--- config.mk ---
export PLATFORM = ihp-sg13g2
export DESIGN_NAME = clk_period_monitor_flat
export DESIGN_NICKNAME = d
export VERILOG_FILES = /design/src/rtl/clk_period_monitor_if.sv /design/src/rtl/clk_period_monitor.sv /design/src/flat_wrapper.sv
export SDC_FILE = /design/constraint.sdc
export NUM_CORES = 1
export LEC_CHECK = 0
export BUFFER_PORTS_ARGS = -buffer_cell sg13g2_buf_1
export CAP_MARGIN = 20
export CORE_MARGIN = 20
export CORE_UTILIZATION = 39
export DETAILED_ROUTE_END_ITERATION = 12
export PLACE_DENSITY = 0.67
export SLEW_MARGIN = 20
export SYNTH_ARGS = -nofsm -noshare
export SYNTH_HDL_FRONTEND = slang
export SYNTH_SLANG_ARGS = --single-unit
--- constraint.sdc ---
create_clock -name clk -period 2.7 [get_ports clk]
set_clock_uncertainty 0.15 [all_clocks]
set_input_delay 0.405 -clock clk [delete_from_list [all_inputs] [get_ports clk]]
set_output_delay 0.405 -clock clk [all_outputs]
set_load 0.1 [all_outputs]
--- src/rtl/clk_period_monitor_if.sv ---
// Purpose : bundles the control inputs and measurement results of clk_period_monitor.
// Latency : none; wires only.
// Backpress: none; results are unconditional pulses and levels.
//
// Signals (slave = monitor side, master = controlling side):
//   en, mon_clk, exp_period, tol, err_clr  master -> slave
//   period, period_vld, too_short,
//   too_long, stuck, err_cnt               slave -> master
//   period_min, period_max                 slave -> master, only with CLK_MON_MINMAX_EN
// Optional feature macro: CLK_MON_MINMAX_EN
interface clk_period_monitor_if #(
  parameter int CNT_W = 16,
  parameter int ERR_W = 8
);
  logic             en;
  logic             mon_clk;
  logic [CNT_W-1:0] exp_period;
  logic [CNT_W-1:0] tol;
  logic             err_clr;
  logic [CNT_W-1:0] period;
  logic             period_vld;
  logic             too_short;
  logic             too_long;
  logic             stuck;
  logic [ERR_W-1:0] err_cnt;
`ifdef CLK_MON_MINMAX_EN
  logic [CNT_W-1:0] period_min;
  logic [CNT_W-1:0] period_max;

  modport master (
    output en, mon_clk, exp_period, tol, err_clr,
    input  period, period_vld, too_short, too_long, stuck, err_cnt,
    input  period_min, period_max
  );

  modport slave (
    input  en, mon_clk, exp_period, tol, err_clr,
    output period, period_vld, too_short, too_long, stuck, err_cnt,
    output period_min, period_max
  );
`else
  modport master (
    output en, mon_clk, exp_period, tol, err_clr,
    input  period, period_vld, too_short, too_long, stuck, err_cnt
  );

  modport slave (
    input  en, mon_clk, exp_period, tol, err_clr,
    output period, period_vld, too_short, too_long, stuck, err_cnt
  );
`endif
endinterface

--- src/rtl/clk_period_monitor.sv ---
// Purpose : measures mon_clk period in clk cycles, checks it against exp_period +/- tol, flags errors.
// Latency : mon_clk rise -> period/period_vld/flags registered 3 clk later (2-flop sync + edge detect).
// Backpress: none; period_vld is a one-cycle pulse and the consumer must take it when it appears.
//
// Ports:
//   clk    reference clock (rising edge)
//   rst_n  asynchronous active-low reset
//   bus    clk_period_monitor_if.slave: en, mon_clk, exp_period, tol, err_clr in;
//          period, period_vld, too_short, too_long, stuck, err_cnt out
//          (+ period_min/period_max when CLK_MON_MINMAX_EN is defined)
// Optional feature macro: CLK_MON_MINMAX_EN (min/max tracking of published periods)
module clk_period_monitor #(
  parameter int CNT_W   = 16,
  parameter int TIMEOUT = 1024,
  parameter int ERR_W   = 8
) (
  input  logic                   clk,
  input  logic                   rst_n,
  clk_period_monitor_if.slave    bus
);

  typedef enum logic [1:0] {
    IDLE  = 2'd0,
    MEAS  = 2'd1,
    STUCK = 2'd2
  } state_t;

  localparam logic [CNT_W-1:0] TIMEOUT_C = CNT_W'(TIMEOUT);

  state_t           state_q, state_d;
  logic             s1_q, s1_d;
  logic             s2_q, s2_d;
  logic             s3_q, s3_d;
  logic [CNT_W-1:0] cnt_q, cnt_d;
  logic [CNT_W-1:0] period_q, period_d;
  logic             period_vld_q, period_vld_d;
  logic             too_short_q, too_short_d;
  logic             too_long_q, too_long_d;
  logic             stuck_q, stuck_d;
  logic [ERR_W-1:0] err_cnt_q, err_cnt_d;

  logic             mon_edge;
  logic             publish;
  logic             stuck_evt;
  logic [CNT_W:0]   lo_bound;
  logic [CNT_W:0]   hi_bound;
  logic             is_short;
  logic             is_long;
  logic             err_base_short;
  logic             err_base_long;
  logic             err_base_stuck;
  logic [ERR_W-1:0] err_base_cnt;

`ifdef CLK_MON_MINMAX_EN
  logic [CNT_W-1:0] period_min_q, period_min_d;
  logic [CNT_W-1:0] period_max_q, period_max_d;
  logic [CNT_W-1:0] min_base;
  logic [CNT_W-1:0] max_base;
`endif

  // Synchronizer and edge-detect stage.
  always_comb begin
    s1_d     = bus.mon_clk;
    s2_d     = s1_q;
    s3_d     = s2_q;
    mon_edge = s2_q & ~s3_q;
  end

  // Measurement FSM and period counter.
  always_comb begin
    state_d   = state_q;
    cnt_d     = cnt_q;
    publish   = 1'b0;
    stuck_evt = 1'b0;
    if (!bus.en) begin
      // Partial count is thrown away; the next edge after re-enable only starts a measurement.
      state_d = IDLE;
      cnt_d   = '0;
    end else begin
      unique case (state_q)
        IDLE: begin
          if (mon_edge) begin
            state_d = MEAS;
            cnt_d   = CNT_W'(1);
          end
        end
        MEAS: begin
          // An edge landing on the timeout cycle is still a valid period.
          if (mon_edge) begin
            publish = 1'b1;
            cnt_d   = CNT_W'(1);
          end else if (cnt_q == TIMEOUT_C) begin
            state_d   = STUCK;
            stuck_evt = 1'b1;
          end else if (cnt_q != '1) begin
            cnt_d = cnt_q + CNT_W'(1);
          end
        end
        STUCK: begin
          // The gap before this edge is meaningless, so no publish.
          if (mon_edge) begin
            state_d = MEAS;
            cnt_d   = CNT_W'(1);
          end
        end
        default: begin
          state_d = IDLE;
          cnt_d   = '0;
        end
      endcase
    end
  end

  // Tolerance window, one bit wider so exp+tol cannot overflow and exp-tol clamps at zero.
  always_comb begin
    hi_bound = {1'b0, bus.exp_period} + {1'b0, bus.tol};
    if (bus.exp_period >= bus.tol) begin
      lo_bound = {1'b0, bus.exp_period} - {1'b0, bus.tol};
    end else begin
      lo_bound = '0;
    end
    is_short = publish && ({1'b0, cnt_q} < lo_bound);
    is_long  = publish && ({1'b0, cnt_q} > hi_bound);
  end

  // Results. err_clr acts first so an error in the same cycle survives the clear.
  always_comb begin
    period_d     = publish ? cnt_q : period_q;
    period_vld_d = publish;

    err_base_short = bus.err_clr ? 1'b0 : too_short_q;
    err_base_long  = bus.err_clr ? 1'b0 : too_long_q;
    err_base_stuck = bus.err_clr ? 1'b0 : stuck_q;
    err_base_cnt   = bus.err_clr ? '0   : err_cnt_q;

    too_short_d = err_base_short | is_short;
    too_long_d  = err_base_long  | is_long;
    stuck_d     = err_base_stuck | stuck_evt;

    if ((is_short || is_long || stuck_evt) && (err_base_cnt != '1)) begin
      err_cnt_d = err_base_cnt + ERR_W'(1);
    end else begin
      err_cnt_d = err_base_cnt;
    end
  end

`ifdef CLK_MON_MINMAX_EN
  always_comb begin
    min_base     = bus.err_clr ? '1 : period_min_q;
    max_base     = bus.err_clr ? '0 : period_max_q;
    period_min_d = (publish && (cnt_q < min_base)) ? cnt_q : min_base;
    period_max_d = (publish && (cnt_q > max_base)) ? cnt_q : max_base;
  end
`endif

  always_ff @(posedge clk or negedge rst_n) begin
    if (!rst_n) begin
      state_q      <= IDLE;
      s1_q         <= 1'b0;
      s2_q         <= 1'b0;
      s3_q         <= 1'b0;
      cnt_q        <= '0;
      period_q     <= '0;
      period_vld_q <= 1'b0;
      too_short_q  <= 1'b0;
      too_long_q   <= 1'b0;
      stuck_q      <= 1'b0;
      err_cnt_q    <= '0;
`ifdef CLK_MON_MINMAX_EN
      period_min_q <= '1;
      period_max_q <= '0;
`endif
    end else begin
      state_q      <= state_d;
      s1_q         <= s1_d;
      s2_q         <= s2_d;
      s3_q         <= s3_d;
      cnt_q        <= cnt_d;
      period_q     <= period_d;
      period_vld_q <= period_vld_d;
      too_short_q  <= too_short_d;
      too_long_q   <= too_long_d;
      stuck_q      <= stuck_d;
      err_cnt_q    <= err_cnt_d;
`ifdef CLK_MON_MINMAX_EN
      period_min_q <= period_min_d;
      period_max_q <= period_max_d;
`endif
    end
  end

  assign bus.period     = period_q;
  assign bus.period_vld = period_vld_q;
  assign bus.too_short  = too_short_q;
  assign bus.too_long   = too_long_q;
  assign bus.stuck      = stuck_q;
  assign bus.err_cnt    = err_cnt_q;
`ifdef CLK_MON_MINMAX_EN
  assign bus.period_min = period_min_q;
  assign bus.period_max = period_max_q;
`endif

endmodule

--- src/flat_wrapper.sv ---
// flat-port wrapper written by rule: the top's interface ports become plain ports
module clk_period_monitor_flat 
#(
  parameter int CNT_W   = 16,
  parameter int TIMEOUT = 1024,
  parameter int ERR_W   = 8
)
  (clk, rst_n, bus_en, bus_mon_clk, bus_exp_period, bus_tol, bus_err_clr, bus_period, bus_period_vld, bus_too_short, bus_too_long, bus_stuck, bus_err_cnt);
  clk_period_monitor_if #(.CNT_W(CNT_W), .ERR_W(ERR_W)) bus_i ();
  input  logic clk;
  input  logic rst_n;
  input wire logic [$bits(bus_i.en)-1:0] bus_en;
  input wire logic [$bits(bus_i.mon_clk)-1:0] bus_mon_clk;
  input wire logic [$bits(bus_i.exp_period)-1:0] bus_exp_period;
  input wire logic [$bits(bus_i.tol)-1:0] bus_tol;
  input wire logic [$bits(bus_i.err_clr)-1:0] bus_err_clr;
  output wire logic [$bits(bus_i.period)-1:0] bus_period;
  output wire logic [$bits(bus_i.period_vld)-1:0] bus_period_vld;
  output wire logic [$bits(bus_i.too_short)-1:0] bus_too_short;
  output wire logic [$bits(bus_i.too_long)-1:0] bus_too_long;
  output wire logic [$bits(bus_i.stuck)-1:0] bus_stuck;
  output wire logic [$bits(bus_i.err_cnt)-1:0] bus_err_cnt;
  assign bus_i.en = bus_en;
  assign bus_i.mon_clk = bus_mon_clk;
  assign bus_i.exp_period = bus_exp_period;
  assign bus_i.tol = bus_tol;
  assign bus_i.err_clr = bus_err_clr;
  assign bus_period = bus_i.period;
  assign bus_period_vld = bus_i.period_vld;
  assign bus_too_short = bus_i.too_short;
  assign bus_too_long = bus_i.too_long;
  assign bus_stuck = bus_i.stuck;
  assign bus_err_cnt = bus_i.err_cnt;
  clk_period_monitor #(.CNT_W(CNT_W), .TIMEOUT(TIMEOUT), .ERR_W(ERR_W)) u_core (.clk(clk), .rst_n(rst_n), .bus(bus_i));
endmodule
--- ihp-sg13g2_excerpts/config.mk ---
# Some lines of ihp-sg13g2/config.mk
# The design's config.mk overrides what is set with ?=.
export DONT_USE_CELLS += \
sg13g2_lgcp_1 \
sg13g2_sighold \
sg13g2_slgcp_1 \
sg13g2_dfrbp_2
export CORE_MARGIN ?= 17.5
export PLACE_DENSITY ?= 0.65
export MIN_ROUTING_LAYER    ?= Metal2
export MAX_ROUTING_LAYER    ?= Metal5
--- ihp-sg13g2_excerpts/tech.lef ---
# Some lines of ihp-sg13g2/lef/sg13g2_tech.lef
LAYER Metal1
  TYPE ROUTING ;
  DIRECTION HORIZONTAL ;
  PITCH 0.42 ;
  WIDTH 0.16 ;
END Metal1
LAYER Metal2
  TYPE ROUTING ;
  DIRECTION VERTICAL ;
  PITCH 0.48 ;
  WIDTH 0.20 ;
END Metal2
LAYER Metal3
  TYPE ROUTING ;
  DIRECTION HORIZONTAL ;
  PITCH 0.42 ;
  WIDTH 0.20 ;
END Metal3
LAYER Metal4
  TYPE ROUTING ;
  DIRECTION VERTICAL ;
  PITCH 0.48 ;
  WIDTH 0.20 ;
END Metal4
LAYER Metal5
  TYPE ROUTING ;
  DIRECTION HORIZONTAL ;
  PITCH 0.42 ;
  WIDTH 0.20 ;
END Metal5
# Some lines of ihp-sg13g2/lef/sg13g2_stdcell.lef
SITE CoreSite
  CLASS CORE ;
  SIZE 0.48 BY 3.78 ;
END CoreSite
--- ihp-sg13g2_excerpts/setRC.tcl ---
# Some lines of ihp-sg13g2/setRC.tcl
# Resistance in kohm and capacitance in pF, per um of wire. Final timing uses extracted values instead.
set_layer_rc -layer Metal2 -resistance 2.53519E-03 -capacitance 1.69121E-04
set_layer_rc -layer Metal3 -resistance 1.54329E-03 -capacitance 1.82832E-04
set_layer_rc -layer Metal4 -resistance 6.31424E-04 -capacitance 1.66454E-04
set_layer_rc -layer Metal5 -resistance 6.84051E-04 -capacitance 8.57431E-05
set_wire_rc -signal -resistance 2.07259E-03 -capacitance 1.73072E-04
set_wire_rc -clock -resistance 2.48603E-03 -capacitance 1.44812E-04
--- ihp-sg13g2_excerpts/cells.lib ---
/* Excerpt of the cell library that the flow read, with its values unchanged. It holds, for a
   selection of cell families, the type with the most instances after synthesis. Some cells of the
   worst setup path after layout are included. Some of that path's arcs have their delay table, in
   full. Of an arc's conditions, only those that set its delay on the path are kept. The other
   tables are samples, cut to their first index points. Other cells, attributes and tables are
   omitted. */
/* ihp-sg13g2/lib/sg13g2_stdcell_typ_1p20V_25C.lib */
library (sg13g2_stdcell_typ_1p20V_25C) {
  delay_model : table_lookup;
  capacitive_load_unit (1,pf);
  leakage_power_unit : "1pW";
  time_unit : "1ns";
  voltage_unit : "1V";
  input_threshold_pct_fall : 50;
  input_threshold_pct_rise : 50;
  nom_temperature : 25;
  nom_voltage : 1.2;
  output_threshold_pct_fall : 50;
  output_threshold_pct_rise : 50;
  slew_lower_threshold_pct_fall : 20;
  slew_lower_threshold_pct_rise : 20;
  slew_upper_threshold_pct_fall : 80;
  slew_upper_threshold_pct_rise : 80;
  operating_conditions (sg13g2_stdcell_typ_1p20V_25C) {
    process : 1;
    temperature : 25;
    voltage : 1.2;
  }
  power_lut_template (POWER_7x7ds1) {
    variable_1 : input_transition_time;
    variable_2 : total_output_net_capacitance;
  }
  lu_table_template (TIMING_DELAY_7x7ds1) {
    variable_1 : input_net_transition;
    variable_2 : total_output_net_capacitance;
  }
  power_lut_template (passive_POWER_7x1ds1) {
    variable_1 : input_transition_time;
  }
  cell (sg13g2_a21oi_1) {
    area : 9.072;
    cell_leakage_power : 114.477;
    pin (Y) {
      direction : "output";
      function : "!((A1*A2)+B1)";
    }
    pin (A1) {
      direction : "input";
      capacitance : 0.00301392;
      rise_capacitance : 0.00298592;
      fall_capacitance : 0.00304192;
    }
    pin (A2) {
      direction : "input";
      capacitance : 0.00304949;
      rise_capacitance : 0.00309582;
      fall_capacitance : 0.00300316;
    }
    pin (B1) {
      direction : "input";
      capacitance : 0.00287829;
      rise_capacitance : 0.0029488;
      fall_capacitance : 0.00280779;
    }
  }
  cell (sg13g2_a221oi_1) {
    area : 14.5152;
    pin (Y) {
      direction : "output";
      function : "!((A1*A2)+(B1*B2)+C1)";
      timing () {
        related_pin : "A2";
        timing_sense : negative_unate;
        timing_type : combinational;
        when : "(A1 * B1 * !B2 * !C1)";
        cell_rise (TIMING_DELAY_7x7ds1) {
          index_1 ("0.0186, 0.0966, 0.174, 0.3294, 0.6408, 1.263, 2.5074");
          index_2 ("0.001, 0.0234, 0.039, 0.0648, 0.108, 0.18, 0.3");
          values ( \
            "0.118621, 0.318279, 0.455509, 0.682144, 1.06126, 1.69295, 2.74547", \
            "0.148888, 0.349803, 0.48724, 0.714417, 1.09371, 1.72585, 2.77782", \
            "0.16945, 0.373222, 0.510878, 0.738071, 1.11769, 1.74922, 2.80309", \
            "0.200227, 0.415539, 0.554807, 0.782205, 1.16219, 1.79458, 2.84683", \
            "0.241427, 0.486626, 0.633852, 0.867223, 1.24912, 1.88153, 2.93511", \
            "0.2868, 0.592015, 0.759565, 1.01333, 1.41199, 2.05194, 3.10514", \
            "0.339234, 0.742133, 0.949066, 1.24206, 1.68704, 2.36914, 3.44898" \
          );
        }
      }
    }
    pin (A1) {
      direction : "input";
      capacitance : 0.00296655;
      rise_capacitance : 0.00294125;
      fall_capacitance : 0.00299185;
    }
    pin (A2) {
      direction : "input";
      capacitance : 0.00300247;
      rise_capacitance : 0.00305076;
      fall_capacitance : 0.00295419;
    }
    pin (B1) {
      direction : "input";
      capacitance : 0.00292453;
      rise_capacitance : 0.00291621;
      fall_capacitance : 0.00293285;
    }
    pin (B2) {
      direction : "input";
      capacitance : 0.00302059;
      rise_capacitance : 0.00308525;
      fall_capacitance : 0.00295594;
    }
    pin (C1) {
      direction : "input";
      capacitance : 0.0028559;
      rise_capacitance : 0.00293337;
      fall_capacitance : 0.00277843;
    }
  }
  cell (sg13g2_buf_8) {
    area : 23.5872;
    pin (X) {
      direction : "output";
      function : "A";
      timing () {
        related_pin : "A";
        timing_sense : positive_unate;
        timing_type : combinational;
        cell_fall (TIMING_DELAY_7x7ds1) {
          index_1 ("0.0186, 0.0966, 0.174, 0.3294, 0.6408, 1.263, 2.5074");
          index_2 ("0.001, 0.1872, 0.312, 0.5184, 0.864, 1.44, 2.4");
          values ( \
            "0.0630408, 0.128584, 0.164302, 0.222447, 0.319423, 0.480942, 0.749679", \
            "0.100198, 0.166951, 0.202729, 0.260967, 0.357986, 0.519298, 0.787991", \
            "0.124937, 0.193854, 0.229647, 0.287936, 0.384826, 0.546217, 0.814808", \
            "0.160674, 0.234479, 0.270332, 0.328381, 0.425315, 0.58644, 0.855168", \
            "0.209615, 0.292884, 0.329405, 0.386781, 0.483137, 0.643491, 0.912004", \
            "0.270826, 0.368124, 0.405768, 0.465241, 0.5607, 0.720198, 0.98756", \
            "0.347584, 0.465706, 0.509064, 0.569767, 0.666411, 0.82741, 1.09411" \
          );
        }
      }
    }
    pin (A) {
      direction : "input";
      capacitance : 0.00856578;
      rise_capacitance : 0.00870885;
      fall_capacitance : 0.00842272;
    }
  }
  cell (sg13g2_dfrbpq_1) {
    area : 48.9888;
    cell_leakage_power : 510.516;
    pin (Q) {
      direction : "output";
      function : "IQ";
    }
    pin (CLK) {
      direction : "input";
      capacitance : 0.00276968;
      rise_capacitance : 0.00296935;
      fall_capacitance : 0.00253673;
      internal_power () {
        rise_power (passive_POWER_7x1ds1) {
          index_1 ("0.0186, 0.0966");
          values ( \
            "0.0110468, 0.0106605" \
          );
        }
      }
    }
    pin (D) {
      direction : "input";
      capacitance : 0.00141962;
      rise_capacitance : 0.00140953;
      fall_capacitance : 0.00142972;
    }
    pin (RESET_B) {
      direction : "input";
      capacitance : 0.00508666;
      rise_capacitance : 0.00509659;
      fall_capacitance : 0.00507838;
    }
    ff (IQ,IQN) {
      clear : "RESET_B'";
      clocked_on : "CLK";
      next_state : "D";
    }
  }
  cell (sg13g2_nand2_1) {
    area : 7.2576;
    cell_leakage_power : 81.2456;
    pin (Y) {
      direction : "output";
      function : "!(A*B)";
      timing () {
        related_pin : "B";
        timing_sense : negative_unate;
        timing_type : combinational;
        cell_fall (TIMING_DELAY_7x7ds1) {
          index_1 ("0.0186, 0.0966, 0.174, 0.3294, 0.6408, 1.263, 2.5074");
          index_2 ("0.001, 0.0234, 0.039, 0.0648, 0.108, 0.18, 0.3");
          values ( \
            "0.0350609, 0.128175, 0.191859, 0.297118, 0.473446, 0.766725, 1.25585", \
            "0.0596944, 0.16506, 0.229528, 0.335047, 0.5114, 0.805367, 1.2942", \
            "0.0739712, 0.196359, 0.264002, 0.370969, 0.547623, 0.84148, 1.33094", \
            "0.0923331, 0.247586, 0.323694, 0.43819, 0.618674, 0.913244, 1.40263", \
            "0.116725, 0.327295, 0.421046, 0.55329, 0.750662, 1.05624, 1.54838", \
            "0.151386, 0.445147, 0.56843, 0.735453, 0.970356, 1.31214, 1.83084", \
            "0.202186, 0.606791, 0.781096, 1.00635, 1.30755, 1.72415, 2.31785" \
          );
        }
      }
    }
    pin (A) {
      direction : "input";
      capacitance : 0.00288593;
      rise_capacitance : 0.00292764;
      fall_capacitance : 0.00284422;
    }
    pin (B) {
      direction : "input";
      capacitance : 0.00297812;
      rise_capacitance : 0.00309603;
      fall_capacitance : 0.0028602;
    }
  }
  cell (sg13g2_nor2_1) {
    area : 7.2576;
    cell_leakage_power : 82.9235;
    pin (Y) {
      direction : "output";
      function : "!(A+B)";
    }
    pin (A) {
      direction : "input";
      capacitance : 0.00304068;
      rise_capacitance : 0.00301218;
      fall_capacitance : 0.00306918;
    }
    pin (B) {
      direction : "input";
      capacitance : 0.00291906;
      rise_capacitance : 0.00299277;
      fall_capacitance : 0.00284534;
    }
  }
  cell (sg13g2_o21ai_1) {
    area : 9.072;
    cell_leakage_power : 126.64;
    pin (Y) {
      direction : "output";
      function : "!((A1+A2)*B1)";
      internal_power () {
        related_pin : "B1";
        rise_power (POWER_7x7ds1) {
          index_1 ("0.0186, 0.0966, 0.174");
          index_2 ("0.001, 0.0234, 0.039");
          values ( \
            "0.00172614, 0.00224959, 0.00224182", \
            "0.00156982, 0.00200902, 0.00204874", \
            "0.00172095, 0.00186158, 0.00200056" \
          );
        }
      }
    }
    pin (A1) {
      direction : "input";
      capacitance : 0.00337155;
      rise_capacitance : 0.00346418;
      fall_capacitance : 0.00327892;
    }
    pin (A2) {
      direction : "input";
      capacitance : 0.0033406;
      rise_capacitance : 0.00352754;
      fall_capacitance : 0.00315366;
    }
    pin (B1) {
      direction : "input";
      capacitance : 0.00320963;
      rise_capacitance : 0.00329962;
      fall_capacitance : 0.00311964;
    }
  }
}
---- Cells and area after synthesis, for the excerpt's cell types ----
cells by type
  cell type         count  area of all instances (sq um)
  o21ai_1           80     725.8
  nor2_1            61     442.7
  nand2_1           55     399.2
  a21oi_1           50     453.6
  dfrbpq_1          49     2,400.5
  a221oi_1          31     450.0
  buf_8             18     424.6
  other types (31)  357    3,747.9
  total             701    9,044.1

---- Cell delays on the worst setup path of the routed design ----
With extracted wires. A load is pins plus wire; the timer also models wire resistance, so a delay can differ from the table's value at that load.
start of the path
  path kind ............................... input port to flip-flop
  input arrival ........................... 0.4050 ns
arcs
  cell type  timing arc  edges       wire delay to the input (ns)  slew at the input (ns)  fanout  load capacitance (pF)  arc delay (ns)
  buf_16     A->X        fall->fall  0.0002                        0.0005                  3       0.0095                 0.0560
  nand2b_2   A_N->Y      fall->fall  0.0001                        0.0172                  3       0.0114                 0.1071
  a221oi_1   B2->Y       fall->rise  0.0001                        0.0475                  2       0.0122                 0.2179
  nor3_2     B->Y        rise->fall  0.0002                        0.2119                  5       0.0186                 0.1121
  buf_1      A->X        fall->fall  0.0003                        0.0741                  1       0.0047                 0.0854
  o21ai_1    A2->Y       fall->rise  0.0000                        0.0260                  2       0.0074                 0.1063
  nand2_1    B->Y        rise->fall  0.0001                        0.1055                  2       0.0070                 0.0903
  a221oi_1   A1->Y       fall->rise  0.0001                        0.0585                  2       0.0089                 0.1926
  a221oi_1   A1->Y       rise->fall  0.0001                        0.1768                  1       0.0035                 0.1257
  or4_1      B->X        fall->fall  0.0000                        0.0960                  3       0.0156                 0.2643
  a221oi_1   A1->Y       fall->rise  0.0003                        0.0833                  1       0.0030                 0.1488
  and4_1     A->X        rise->rise  0.0000                        0.1102                  2       0.0120                 0.1894
  a221oi_1   A2->Y       rise->fall  0.0003                        0.0725                  1       0.0036                 0.0900
  buf_2      A->X        fall->fall  0.0000                        0.0725                  2       0.0183                 0.1095
  buf_8      A->X        fall->fall  0.0004                        0.0411                  4       0.0199                 0.0804
  a221oi_1   A2->Y       fall->rise  0.0001                        0.0235                  1       0.0056                 0.1619
  xnor2_1    B->Y        rise->rise  0.0000                        0.1416                  1       0.0020                 0.1160
end of the path
  arrival ................................. 2.6610 ns
  required time ........................... 2.5941 ns
  setup slack ............................. -0.0669 ns

==> run summary <==
Violation count after the first detailed-routing iteration: 221
Port Buffers: 64
Number of distinct library cells after synthesis: 38
Core Box Area: 22360 um^2
Clk pin slew, worst setup/hold paths: 0.03 ns
Die Height: 192.3 um
Worst Setup Slack post-DPL: -0.2398 ns
Worst slew margin: 0.8261
Final-report hold violation count: 0
Cell-by-cell listing of the critical path: buf_16 -> nand2b_2 -> a221oi_1 -> nor3_2 -> buf_1 -> o21ai_1 -> nand2_1 -> a221oi_1 -> a221oi_1 -> or4_1 -> a221oi_1 -> and4_1 -> a221oi_1 -> buf_2 -> buf_8 -> a221oi_1 -> xnor2_1
Top cell type by total area after synthesis: sg13g2_dfrbpq_1
Post-synthesis instance area: 9045 um^2
Syn avg cell area: 12.90 um^2
Sum of buffers and inverters on the critical path: 4
Area growth, synth to finish: 16.33%
Largest cells by area after synthesis: sg13g2_dfrbpq_1 (27%), sg13g2_o21ai_1 (8.0%), sg13g2_a21oi_1 (5.0%)
Fin nets: 934
RSZ-0062 raised after global routing: true
Tap cells: 0
Part of the total power dissipated in the clock network: 0.228
Average wire length per cell after detail routing: 20.22 um
Part of the Yosys area used for sequential elements: 0.2654
Synth cell count leaders: sg13g2_o21ai_1 (80), sg13g2_nor2_1 (61), sg13g2_nand2_1 (55)
Failing checks: setup timing
Die width: 192.3 um
Combinational share of power: 0.241
Maximum fanout encountered on the critical timing path: 5
Final Slew Violations: 0
Number of routed nets with antenna violations: 0
Total number of H-tree levels: 3
Reported leakage power: 775.3 nW
Switching part of the total power: 0.2330
Number of warnings printed during yosys synthesis: 1
Maximum buffer depth of the clock tree: 2
Flop pwr share: 0.531
Portion of the clock cycle consumed by the worst path in the final layout: 1.025
Yosys top cell area share: 0.2654
Slew of the pin with the lowest slew margin: 0.4360 ns
Vias after detailed routing: 5192
Antenna cells: 0
Via count of the first global-routing pass: 5221
Clock sinks: 49
Global route total overflow: 0
Proportion of layout cells with a drive suffix above 1: 0.07650
Time the worst path needs with I/O delays and setup: 2.767 ns
Number of antenna violations at the first check in global routing: 0
Highest-delay cell along the critical path: sg13g2_or4_1
First-pass GRT wire length: 29440 um
Hold Path Class: flip-flop to flip-flop
Maximum frequency from static timing analysis: 361.4 MHz
Number of endpoints failing setup at the final stage: 7
Power density over the cells: 179.3 nW/um^2
Worst-skew pair later-pin latency: 0.17 ns
Slowest Stage Delay on Critical Path: 0.26 ns
Library cell appearing most often on the critical path: sg13g2_a221oi_1
Die Footprint: 36980 um^2
Critical path type: primary input to flip-flop
Maximum number of pins on one net before global-route repair: 9
DRC errors left: 0
Total global routing track utilization: 0.06579
Type of origin of the critical path: primary input
Kind of cell with the highest combined delay on the critical path: compound AO/OA/AOI/OAI gates
FILL cells: 1436
# IOs: 65
Minimum setup slack in the final design: -0.06693 ns
Main synth FF type: sg13g2_dfrbpq_1
Required time worst endpoint: 2.59 ns
Final weighted congestion in routability-driven placement: 0.5131
Worst IR drop on VDD: 0.001891 V
Number of instances in the synthesized netlist: 701
Flip-flop and latch count after synthesis: 49
Final design instance area without fill: 10520 um^2
Int Power: 1.446 mW
Vias per cell: 5.756
Most frequent cell after synthesis: sg13g2_o21ai_1
Detail Placement HPWL: 15060 um
Total net switching power: 439.5 uW
Total nets after synthesis: 738
Max-fanout violation count: 0
Finished Core Util: 0.4705
Overall routed net length: 18240 um
Instance area at placement: 9910 um^2
Cell chosen for the clock root: sg13g2_buf_8
Number of optimization iterations in the first detailed-route pass: 4
Initial Util: 0.4045
Result of the run: finished with violations
Max Cap Viol: 0
Arr. time, crit path: 2.66 ns
Critical Path End Type: flip-flop
Core Rows: 39
Number of clock buffers inserted by TritonCTS: 9
Total negative setup slack: -0.2051 ns
Clock tree from TritonCTS: built
[path summary, 6_finish.rpt]
check,depth (start not counted),start,slack [ns],end
min in group asynchronous,1,rst_n,0.38,u_core.bus.period_vld
worst max register to register,16,u_core.cnt_q[0],0.18,u_core.bus.err_cnt[3]
worst max-delay path,17,bus_exp_period[0],-0.07,u_core.bus.err_cnt[5]
max in group asynchronous,3,rst_n,1.48,u_core.cnt_q[9]
worst min register to register,0,u_core.s1_q,0.04,u_core.s2_q
worst min-delay path,0,u_core.s1_q,0.04,u_core.s2_q
[metrics by stage]
step,power [mW],hold WS [ns],cells
4_1_cts,1.876,0.04479,892
6_report,1.886,0.04271,902
5_1_grt,1.970,0.04707,902
3_5_place_dp,1.439,0.03716,867
2_1_floorplan,1.319,0.03358,701
3_3_place_gp,1.435,0.03484,867
[cells by family (layout without fill, tap and decap cells)]
group                     after synthesis  after routing  synth area share
and+or+nand+nor                       297            297            0.2957
AOI/OAI and AO/OA                     198            198            0.2286
buffers and inverters                 104            305            0.1152
DFF                                    49             49            0.2654
muxes                                  25             25           0.05015
xor gates and xnor gates               28             28           0.04494
[layout by cell type (no fill, tap or decap), types with 7 or more instances in the layout]
cell type	synthesis	final
sg13g2_and2_1	24	24
sg13g2_mux2_1	25	25
sg13g2_nand4_1	14	14
sg13g2_dfrbpq_1	49	49
sg13g2_nand3_1	25	25
sg13g2_inv_1	43	50
sg13g2_nor3_1	21	19
sg13g2_xor2_1	7	7
sg13g2_or2_1	8	8
sg13g2_o21ai_1	80	80
sg13g2_a21o_1	18	18
sg13g2_nor2_1	61	59
sg13g2_buf_1	27	212
sg13g2_a21oi_1	50	47
sg13g2_buf_2	7	26
sg13g2_xnor2_1	21	21
sg13g2_nand2_1	55	54
sg13g2_nor2b_1	22	21
sg13g2_nand2b_1	26	25
sg13g2_buf_8	18	13
sg13g2_a22oi_1	18	18
sg13g2_a221oi_1	31	31
[worst register-to-register path, stage by stage, from the launching register on]
cell and delay, ns:
sg13g2_dfrbpq_1 0.26, sg13g2_and2_1 0.21, sg13g2_nor2_1 0.06, sg13g2_a221oi_1 0.19
sg13g2_a21o_1 0.15, sg13g2_a22oi_1 0.05, sg13g2_a21o_1 0.13, sg13g2_a221oi_1 0.15
sg13g2_or4_1 0.16, sg13g2_buf_1 0.08, sg13g2_nand3_1 0.07, sg13g2_and4_1 0.13
sg13g2_a221oi_1 0.15, sg13g2_buf_2 0.13, sg13g2_buf_4 0.11, sg13g2_a21oi_2 0.06
sg13g2_mux2_1 0.13
[final cells by class]
cell class | instances | area (um^2) | share of cell area
clock buffers | 9 | 212.3 | 0.02018
clock inverters | 7 | 38.10 | 0.003621
inverters | 44 | 241.3 | 0.02293
multi-input cells | 548 | 5686 | 0.5404
flip-flops and latches | 49 | 2400 | 0.2281
repair buffers | 245 | 1943 | 0.1847
[sequential cells by signal, indices dropped and copies added (netlist names)]
name	cells
u_core.bus.err_cnt	8
u_core.s1_q	1
u_core.s2_q	1
u_core.bus.period	16
u_core.state_q	2
u_core.bus.too_long	1
u_core.bus.stuck	1
u_core.bus.too_short	1
u_core.cnt_q	16
u_core.bus.period_vld	1
u_core.s3_q	1
[timing repair]
| item | 4_1_cts | 5_1_grt |
|---|---|---|
| cloned | 0 | 0 |
| endpoints found under the setup margin | 8 | 9 |
| setup buffers | 9 | 10 |
| hold buffers | 0 | 0 |
| resized for setup | 12 | 26 |
| pin swaps | 17 | 32 |
[power by group through the flow]
stage	clock network (mW)	logic [mW]	registers [mW]
2_1_floorplan	0	0.290	1.03
3_3_place_gp	0	0.425	1.01
3_5_place_dp	0	0.429	1.01
4_1_cts	0.436	0.439	1.00
5_1_grt	0.462	0.506	1.00
6_report	0.431	0.455	1.00
[routing by layer]
layer	wire length, um	vias to the layer above	GRT usage
Metal1	-	2892	-
Metal2	9295	2237	0.1561
Metal3	8626	63	0.1117
Metal4	313	0	0
Metal5	0	-	0
(Power assumes the default switching activity.)
